<file path="src/rtl/lfsr_arbiter_ctrl.sv">
// lfsr_arbiter_ctrl: two-requester round-robin arbiter handing out 5-bit LFSR values, one per grant.
module lfsr_arbiter_ctrl #(
  parameter logic [4:0] SEED_DEFAULT = 5'h01
) (
  input  logic       clk,
  input  logic       reset,
  input  logic [1:0] req,
  input  logic       seed_load,
  input  logic [4:0] seed_val,
  output logic [1:0] gnt,
  output logic [4:0] rnd_out,
  output logic       busy,
  output logic       wrap_pulse
);
  typedef enum logic [1:0] {IDLE, SERVE, LOAD} state_t;
  state_t state, state_d;
  logic sel, last_winner, win, fire;
  logic [4:0] lfsr_q, serve_cnt, seed_q;
  always_comb begin
    win = (req == 2'b10) | ((req == 2'b11) & ~last_winner);
    state_d = (state != IDLE) ? IDLE : seed_load ? LOAD : (|req) ? SERVE : IDLE;
    // reset low aborts a grant in flight, so outputs are gated by it
    fire = reset && (state == SERVE) && req[sel];
    gnt = fire ? (sel ? 2'b10 : 2'b01) : 2'b00;
    busy = reset && (state != IDLE);
    wrap_pulse = fire && (serve_cnt == 5'd30);
    rnd_out = lfsr_q;
  end
  always_ff @(posedge clk) begin
    if (!reset) begin
      state <= IDLE;
      lfsr_q <= SEED_DEFAULT;
      last_winner <= 1'b1;
      serve_cnt <= 5'd0;
      sel <= 1'b0;
      seed_q <= 5'd0;
    end else begin
      state <= state_d;
      if (state == IDLE && !seed_load && |req) sel <= win;
      if (state == IDLE && seed_load) seed_q <= seed_val;
      if (fire) begin
        lfsr_q <= {lfsr_q[0] ^ lfsr_q[2], lfsr_q[4:1]};
        last_winner <= sel;
        serve_cnt <= (serve_cnt == 5'd30) ? 5'd0 : serve_cnt + 5'd1;
      end
      if (state == LOAD) begin
        lfsr_q <= (seed_q == 5'd0) ? SEED_DEFAULT : seed_q;
        serve_cnt <= 5'd0;
      end
    end
  end
endmodule

</file>
<file path="config.mk">
export PLATFORM = asap7
export DESIGN_NAME = lfsr_arbiter_ctrl
export DESIGN_NICKNAME = d
export VERILOG_FILES = /design/src/rtl/lfsr_arbiter_ctrl.sv
export SDC_FILE = /design/constraint.sdc
export NUM_CORES = 1
export LEC_CHECK = 0
export BUFFER_PORTS_ARGS = -buffer_cell BUFx4_ASAP7_75t_R
export CAP_MARGIN = 20
export CORE_MARGIN = 1
export CORE_UTILIZATION = 56
export CORNER = TC
export CTS_CLUSTER_DIAMETER = 20
export DETAILED_ROUTE_END_ITERATION = 10
export PLACE_DENSITY = 0.8
export SYNTH_ARGS = -nofsm -noshare
export SYNTH_HDL_FRONTEND = slang
export SYNTH_SLANG_ARGS = --single-unit
</file>
<file path="constraint.sdc">
# times in ps, capacitances in fF
create_clock -name clk -period 275 [get_ports clk]
set_input_delay 13.75 -clock clk [delete_from_list [all_inputs] [get_ports clk]]
set_output_delay 13.75 -clock clk [all_outputs]
set_load 1 [all_outputs]
</file>
======== Yosys cells after proc, flatten, opt, wreduce, memory -nomap -nowiden ========
Cells that the tools add are included.
storage, ports and cells
  flip-flop bits (word level) ............. 19
  bits of input ports ..................... 10
  output and inout port bits .............. 9
  logic and storage cells ................. 45
operators by class
  add/sub/neg operators ................... 1
  order comparisons ....................... 1
  equality and inequality tests ........... 5
  muxes and demuxes ....................... 10
  bitwise operators ....................... 5
  reductions and logical operators ........ 16
operator list
  cell                                                  count
  two-way mux 5 bit                                     4
  logical AND 1 bit                                     7
  equality test 2 bit (second input constant)           3
  two-way mux 2 bit                                     3
  OR reduction 2 bit                                    3
  adder 5 x 1 -> 5 bit (second input constant)          1
  equality test 5 bit (second input constant)           1
  logical NOT 5 bit                                     1
  nonzero test 2 bit                                    2
  two-way mux 1 bit                                     3
  OR reduction 3 bit                                    1
  equality test 2 x 1 -> 1 bit (second input constant)  1
  logical NOT 2 bit                                     1
  < comparator 1 x 2 -> 1 bit (second input constant)   1
  inverter 1 bit                                        2
  bitwise AND 1 bit                                     1
  logical NOT 1 bit                                     1
  OR 1 bit                                              1
  XOR 1 bit                                             1

======== Longest topological paths before layout ========
Gate-level depths: netlist (run 1).
  word-level depth ........................ 5
  depth in mapped cells ................... 6
  gate-level depth less buffers ........... 4

======== Worst setup path after synthesis (run 1) ========
Ideal clock, no wire load.
  kind .................................... reg2reg
  start ................................... register state[0]
  end ..................................... register serve_cnt[3]
  library setup time ...................... 17.0 ps
  data arrival time ....................... 193.0 ps
  setup slack ............................. 65.0 ps
  stages on the path, launching flop included .. 7
  path buffers ............................ 2
  clock period less this slack ............ 210.0 ps
  path through ............................ DFFHQNx1 -> BUFx6f -> INVx2 -> AND3x4 -> BUFx4f -> AND5x1 -> AO21x2
on the way
  word-level cells in the longest chain between the ends .. 3
  elaborated cells between the ends (all ways) .. 5
  classes of those cells .................. eq/ne: 2; reduce/logical: 3
ends and longest elaborated chain
  element                          line  text
  start: declaration               16    state_t state, state_d;
  start signal: assignment         38    state <= state_d;
  equality test 2 x 1 -> 1 bit     23    fire = reset && (state == SERVE) && req[sel];
  logical AND 1 bit (2 in series)  23
  end signal: assignment           44    serve_cnt <= (serve_cnt == 5'd30) ? 5'd0 : serve_cnt + 5'd1;
  end: declaration                 18    logic [4:0] lfsr_q, serve_cnt, seed_q;
Parallel ways exist; a longest one is shown, timed or not.
A chain may end at the register's enable or synchronous reset.

======== Worst setup path in the final report (run 1) ========
  start ................................... register state[0]
  end ..................................... output port wrap_pulse
on the way
  word-level cells in the longest chain between the ends .. 4
ends and longest elaborated chain
  element                          line  text
  equality test 2 x 1 -> 1 bit     23
  logical AND 1 bit (2 in series)  23
  logical AND 1 bit                26    wrap_pulse = fire && (serve_cnt == 5'd30);
  end: declaration                 13    output logic wrap_pulse
No other way between the ends.

==> results of run 1 <==
cell usage after synthesis (3+ instances only):
library cell | number | area (um^2)
NAND2x1 | 8 | 0.700
AO21x1 | 6 | 0.525
OR4x1 | 3 | 0.306
DFFHQNx1 | 19 | 5.54
AND3x1 | 9 | 0.787
OA211x2 | 11 | 1.28
AND2x2 | 7 | 0.612
AO221x1 | 4 | 0.583
INVx1 | 14 | 0.612
OR3x1 | 6 | 0.525
NOR2x1 | 10 | 0.875
AND4x1 | 3 | 0.306
sequential cells by signal (all words and copies together), names as in the netlist:
signal,flops
rnd_out,5
state,2
seed_q,5
serve_cnt,5
last_winner,1
sel,1
final cells by class:
type / count / area share (%)
clock buffers: 4 / 2.19
inverters: 16 / 3.78
multi-input cells: 85 / 45.8
flip-flops and latches: 19 / 28.8
well taps: 38 / 5.74
repair buffers: 28 / 13.7
power by group through the flow:
| stage | clock [mW] | combinational [mW] | sequential (mW) |
|---|---|---|---|
| final | 0.0533 | 0.0375 | 0.0914 |
| after global routing | 0.0566 | 0.0393 | 0.0917 |
| after CTS | 0.0535 | 0.0338 | 0.0915 |
| after detailed placement | 0 | 0.0335 | 0.0951 |
| after global placement | 0 | 0.0331 | 0.0950 |
| after floorplan | 0 | 0.0271 | 0.0942 |
metrics by stage:
| stage | setup WS, ps | instance area, um^2 | hold slack, ps | util, % | instances |
|---|---|---|---|---|---|
| 2_1_floorplan | 65.0 | 15.6 | 30.4 | - | 125 |
| 3_3_place_gp | 51.9 | 18.0 | 57.0 | 67.1 | 176 |
| 3_5_place_dp | 48.6 | 18.0 | 57.2 | 67.1 | 176 |
| 4_1_cts | 1.66 | 18.5 | 0.0436 | 68.7 | 180 |
| 5_1_grt | 2.84 | 19.3 | 0.452 | 71.8 | 190 |
| 6_report | 14.1 | 19.3 | 2.91 | 71.8 | 190 |
kinds of logic after synthesis:
family / synth area share (%)
compound gates: 22.8
xor+xnor: 1.03
buf+inv: 7.94
flops: 35.5
simple gates: 32.7
routing by layer:
metal	track usage [%]	part of all wire [%]	up-vias
M1	-	-	499
M2	15.1	38	631
M3	13.9	50	60
M4	2.27	7.4	14
M5	2.74	4.3	0
M6	0	0	0
M7	0	0	-
final timing paths:
check,from,end,slack (ps)
setup / recovery,state[0]$_SDFF_PP0_,wrap_pulse,14
hold / removal,req[0],state[0]$_SDFF_PP0_,3
setup reg to reg,serve_cnt[1]$_SDFFE_PP0P_,serve_cnt[2]$_SDFFE_PP0P_,53
hold reg to reg,seed_q[0]$_SDFFE_PN0P_,seed_q[0]$_SDFFE_PN0P_,82
cells in the final DEF (no fill, tap or decap):
cell type and instances:
INVx2 2, BUFx3 5, AOI21x1 2, AND4x1 3, AND2x2 7, OAI21x1 1, DFFHQNx1 18, AO221x2 1
AND3x1 9, AO32x1 1, DFFHQNx2 1, NAND2x2 1, OA21x2 2, BUFx10 1, XOR2x2 1, OR2x2 2
OR3x1 6, AND5x1 2, AO221x1 4, NOR2x1 10, INVx1 14, AO21x1 5, OR4x1 3, NAND2x1 8
AND4x2 2, AO21x2 2, AO31x2 1, AND3x4 1, BUFx2 8, BUFx4 18, OA211x2 11
timing repair:
action,4_1_cts,5_1_grt
setup buffers,0,5
hold buffers,0,5
endpoints found under the setup margin,1,1
pin swaps,0,1
gates resized for setup,1,1
hold endpoints to repair,0,5
==> out/qor.csv, run 1 <==
metric;value;unit
mappedNetlistArea;15.6;um^2
wl_m4;21;um
ir_drop;4.02;mV
grt_pass1_wl;473;um
nFillCells;149;
avgViaCountPerCell;6.34;
power.density;9440;nW/um^2
critPathMaxFanout;12;
overflow;0;
cts_tree;built;
syn_inst;125;
antenna_cells;0;
p_int;134;uW
dieHeight;7.28;um
ant_nets;0;
grt_max_degree;16;
yosys_warnings;1;
place.gp.congestion;0.497;
gr-usage-all-layers;6.95;%
multi_input_area;8.84;um^2
drt-pass1-iter-count;4;
io_pins;19;
crit_type;reg -> out;
wl_m2;106;um
cp.depth;5;
ys_seq_area_share;35.5;%
die_area;53.0;um^2
cts_buffers;3;
outcome;completed;
min_path_cells;2;
cp.arrival;247;ps
clk_pin_slew;34;ps
crit_slowest_cell;DFFHQNx2;
max_freq;3830;MHz
num_vias;1204;
path_buf_inv;2;
routed_wl;282;um
drc;0;
h-tree-depth;1;
synthArstFlopShare;0;%
hold_class;in -> reg;
drv_slew;0;
dp_hpwl;207;um
critPathRequiredTime;261;ps
setup_tns;0;ps
startpoint_type;flip-flop;
synth_cell_types;30;
sw_frac_of_total;26.5;%
io_buffers;18;
wl_m3;142;um
leakagePower;17.8;nW
sequentialPowerShare;50.2;%
rr_worst_depth;4;
drt_iter0_drc;59;
start_util;58.1;%
grt_pass1_vias;1125;
cts_root_buf;BUFx2;
synth-seq-cells;19;
synth_ff_type;DFFHQNx1;
clkPwrFrac;29.3;%
power_switching;48.4;uW
cp_top_family;simple AND/OR/NAND/NOR gates;
max_stage_delay;75;ps
clkLatencyLatePin;47;ps
synthesis.nets;135;
endpoint_kind;output pin;
p_total;182;uW
fin_crit;261;ps
relSlewSlack;82.4;%
setup_viol;0;
area.growth.synth_to_final;23.6;%
finClkSkew;3.73;ps
drive_above_1_share;43.4;%
row_count;19;
finalHoldViolCount;0;
fin_crit_sh;94.9;%
rsz0062_at_grt;no;
tightest_slew;56.3;ps
cts.path.max_buffers;2;
max_cap_violations;0;
postSynthAreaPerCell;0.125;um^2
fp.dieW;7.28;um
post_drt_wl_per_cell;1.48;um
critical_path.cell_chain;INVx2 -> AND3x4 -> NAND2x2 -> NOR2x1 -> BUFx4;
combinationalPowerShare;20.6;%
cts_sinks;19;
nets;163;
seq_area;5.55;um^2
core;26.9;um^2
No activity file was read; power rests on OpenSTA's default activity.
==> run 2, diff against run 1 <==
Settings changed: CORE_UTILIZATION 56 to 60, PLACE_DENSITY 0.8 to 0.85.
Clock period 275 ps to 300 ps, I/O delays scaled along.
==> out/qor.csv, run 2 (synthesis results as in run 1) <==
metric;value;unit
outcome;completed;
wl_m4;26;um
max_stage_delay;59;ps
core;24.4;um^2
critPathRequiredTime;285;ps
fin_crit;283;ps
cts_setup_buffers;0;
ant_nets;0;
grt_pass1_vias;1093;
antenna_cells;0;
grt_max_degree;16;
critPathMaxFanout;10;
endpoint_kind;output pin;
final_cell_mix;DFFHQNx1 (19), BUFx4 (18), INVx1 (14), OA211x2 (11), NOR2x1 (10);
row_count;18;
gr-usage-all-layers;6.70;%
drv_slew;0;
io_pins;19;
num_vias;1161;
hold_end;seed_q[2]$_SDFFE_PN0P_;
power.density;8270;nW/um^2
start_util;63.9;%
dieHeight;7.10;um
cts_buffers;3;
placedCellCount;174;
io_buffers;18;
drt-pass1-iter-count;6;
reg2reg_from;sel$_SDFFE_PN0P_;
grt_pass1_wl;445;um
routed_wl;259;um
tightest_slew;80.8;ps
regToRegSetupSlack;74;ps
setup_tns;0;ps
wl_m2;107;um
drt_iter0_drc;75;
clk_pin_slew;34;ps
post_drt_wl_per_cell;1.46;um
rr_worst_depth;4;
cts_root_buf;BUFx2;
startpoint_type;flip-flop;
finClkSkew;4.42;ps
nets;153;
hold_class;in -> reg;
final_cells;178;
r2r_end;rnd_out[3]$_SDFFE_PN0P_;
final_common_cell;DFFHQNx1;
crit_slowest_cell;DFFHQNx1;
relSlewSlack;74.8;%
max_cap_violations;0;
holdCritStartpoint;seed_val[2];
cts_sinks;19;
min_path_cells;2;
fin_crit_sh;94.3;%
rsz0062_at_grt;no;
setup_viol;0;
fp.dieW;7.10;um
overflow;0;
area.growth.synth_to_final;17.1;%
place.gp.congestion;0.494;
finalHoldViolCount;0;
avgViaCountPerCell;6.52;
wl_m3;120;um
critical_path.cell_chain;INVx1 -> AO21x1 -> NAND2x2 -> NOR2x1 -> BUFx4;
layout_setup_ws;17.2;ps
max_freq;3540;MHz
drive_above_1_share;38.0;%
path_buf_inv;2;
crit_type;reg -> out;
pre_cts_slack;74.7;ps
clkLatencyLatePin;46;ps
h-tree-depth;1;
cp.arrival;268;ps
postCtsHoldBufs;0;
die_area;50.4;um^2
cp-startpoint;sel$_SDFFE_PN0P_;
dp_hpwl;194;um
cts.path.max_buffers;2;
cp.depth;5;
cts_resized;0;
drc;0;
leakagePower;16.5;nW
cp_top_family;flip-flops;
ir_drop;3.30;mV
cts_tree;built;
run 2: cell types whose count changed in the layout (fill, tap and decap cells not counted):
cell / before / now
BUFx10: 1 / 0
BUFx2: 8 / 4
BUFx3: 5 / 0
AO21x2: 2 / 1
DFFHQNx1: 18 / 19
DFFHQNx2: 1 / 0
AO21x1: 5 / 6
run 2: layout make-up:
cell class | count | area (um^2)
Sequential cell | 19 | 5.54
Multi-Input combinational cell | 85 | 8.82
Clock buffer | 4 | 0.292
Fill cell | 136 | 6.14
Tap cell | 36 | 1.05
Inverter | 16 | 0.729
Timing Repair Buffer | 18 | 1.84
run 2: report_power, final:
part	switching [mW]	internal, mW	total [mW]	leakage (nW)
logic	0.0150	0.0156	0.0306	12.0
clock network	0.0229	0.0136	0.0365	0.273
registers	0.00379	0.0801	0.0839	4.22
run 2: how the worst max path moves through the flow:
stage	endpoint	slack, ps
after CTS	wrap_pulse	20
after detailed placement	serve_cnt[2]$_SDFFE_PP0P_	75
final	wrap_pulse	17
after global placement	serve_cnt[2]$_SDFFE_PP0P_	79
after floorplan	serve_cnt[3]$_SDFFE_PP0P_	90
after global routing	wrap_pulse	6
run 2: per-stage QoR:
stage               utilization (%)  power, mW  area (um^2)  hold WS [ps]
floorplan                         -      0.111         15.6          31.7
finish                         74.9      0.151         18.3          4.46
CTS                            74.9      0.151         18.3          4.09
global placement               73.7      0.117         18.0          58.2
global route                   74.9      0.155         18.3          2.05
detailed placement             73.7      0.118         18.0          58.4
run 2: metal layers:
layer	vias to the layer above	share of wire [%]	global-route usage, %
M2	586	41	15.3
M6	0	0	0
M7	-	0	0
M4	9	10	2.25
M1	479	-	-
M5	0	2.3	1.96
M3	87	46	13.2
==> run 3, diff against run 2 <==
Settings changed: CORE_UTILIZATION 60 to 56, PLACE_DENSITY 0.85 to 0.8.
Clock period 300 ps to 290 ps, I/O delays scaled along.
==> out/qor.csv, run 3 (synthesis results as in run 1) <==
metric;value;unit
finClkSkew;3.36;ps
sw_frac_of_total;28.0;%
nets;153;
dieHeight;7.28;um
leakagePower;16.5;nW
grt_pass1_vias;1154;
cts_root_buf;BUFx2;
drt-pass1-iter-count;2;
ir_drop;4.19;mV
die_area;53.0;um^2
fin_crit;276;ps
wl_m4;21;um
drc;0;
overflow;0;
power_switching;43.9;uW
regToRegSetupSlack;68;ps
io_buffers;18;
cts.path.max_buffers;2;
avgViaCountPerCell;6.57;
area.growth.synth_to_final;17.6;%
clk_pin_slew;33;ps
fp.dieW;7.28;um
final_cell_mix;DFFHQNx1 (19), BUFx4 (18), INVx1 (14), OA211x2 (11), NOR2x1 (10);
power.density;8570;nW/um^2
holdCritStartpoint;seed_val[2];
drt_iter0_drc;34;
gr-usage-all-layers;6.75;%
cp.arrival;262;ps
wl_m3;139;um
grt_pass1_wl;463;um
critPathRequiredTime;276;ps
sequentialPowerShare;55.3;%
rsz0062_at_grt;no;
grt_max_degree;16;
routed_wl;270;um
row_count;19;
place.gp.congestion;0.496;
p_int;113;uW
core;26.9;um^2
num_vias;1183;
clkLatencyLatePin;46;ps
cts_sinks;19;
hold_class;in -> reg;
fin_util;68.3;%
final_common_cell;DFFHQNx1;
p_total;157;uW
post_drt_wl_per_cell;1.50;um
cts_tree;built;
h-tree-depth;1;
finalHoldViolCount;0;
io_pins;19;
tightest_slew;69.0;ps
max_cap_violations;0;
antenna_cells;0;
endpoint_kind;output pin;
combinationalPowerShare;20.3;%
critPathMaxFanout;12;
drive_above_1_share;38.7;%
setup_viol;0;
fin_crit_sh;95.3;%
start_util;58.1;%
relSlewSlack;78.4;%
cp-startpoint;state[0]$_SDFF_PP0_;
wl_m2;101;um
ant_nets;0;
max_freq;3620;MHz
reg2reg_from;serve_cnt[1]$_SDFFE_PP0P_;
startpoint_type;flip-flop;
cts_setup_buffers;0;
outcome;completed;
setup_tns;0;ps
crit_type;reg -> out;
drv_slew;0;
clkPwrFrac;24.4;%
cts_buffers;3;
dp_hpwl;205;um
run 3: changes by cell type in the layout (fill, tap and decap cells not counted):
cell and delta:
AO21x1 -1, AO21x2 +1
run 3: critical path, stage by stage, from the launching register on:
cell      delay [ps]
DFFHQNx1          84
INVx2             19
AND3x4            39
NAND2x2           27
NOR2x1            16
BUFx4             28
run 3: layout make-up:
class                   instances  area, um^2
clock buffers                   4       0.292
multi-input cells              85        8.84
fillers                       155        8.53
flip-flops and latches         19        5.54
inverters                      16       0.729
repair buffers                 18        1.84
well taps                      38        1.11
run 3: what timing repair did:
item                                   4_1_cts  5_1_grt
hold buffers                                 0        0
resized for setup                            0        1
setup endpoints to repair                    0        1
endpoints found under the hold margin        0        0
run 3: power by group through the flow:
stage | sequential, mW | combinational, mW | clock [mW]
detailed placement | 0.0902 | 0.0317 | 0
global route | 0.0871 | 0.0335 | 0.0407
CTS | 0.0868 | 0.0318 | 0.0386
finish | 0.0868 | 0.0319 | 0.0384
global placement | 0.0901 | 0.0314 | 0
floorplan | 0.0893 | 0.0257 | 0
run 3: layer usage:
metal	GRT usage [%]	vias up	part of all wire, %
M7	0	-	0
M6	0	0	0
M5	1.91	0	3.0
M4	2.60	13	7.8
M3	14.2	57	51
M2	14.2	634	37
M1	-	479	-
run 3: final timing paths:
path,endpoint,depth (start not counted)
worst max-delay path,wrap_pulse,5
worst min-delay path,seed_q[2]$_SDFFE_PN0P_,2
worst max register to register,serve_cnt[2]$_SDFFE_PP0P_,4
worst min register to register,serve_cnt[3]$_SDFFE_PP0P_,2
run 3: through the flow:
step                      worst slack, ps  hold slack (ps)  cell area (um^2)  cells
final                                13.6             2.70              18.3    180
after global routing                 4.67           0.0634              18.3    180
after global placement               67.1             57.8              18.0    176
after CTS                            6.04             2.73              18.3    180
after floorplan                      80.0             31.2              15.6    125
after detailed placement             62.1             57.8              18.0    176
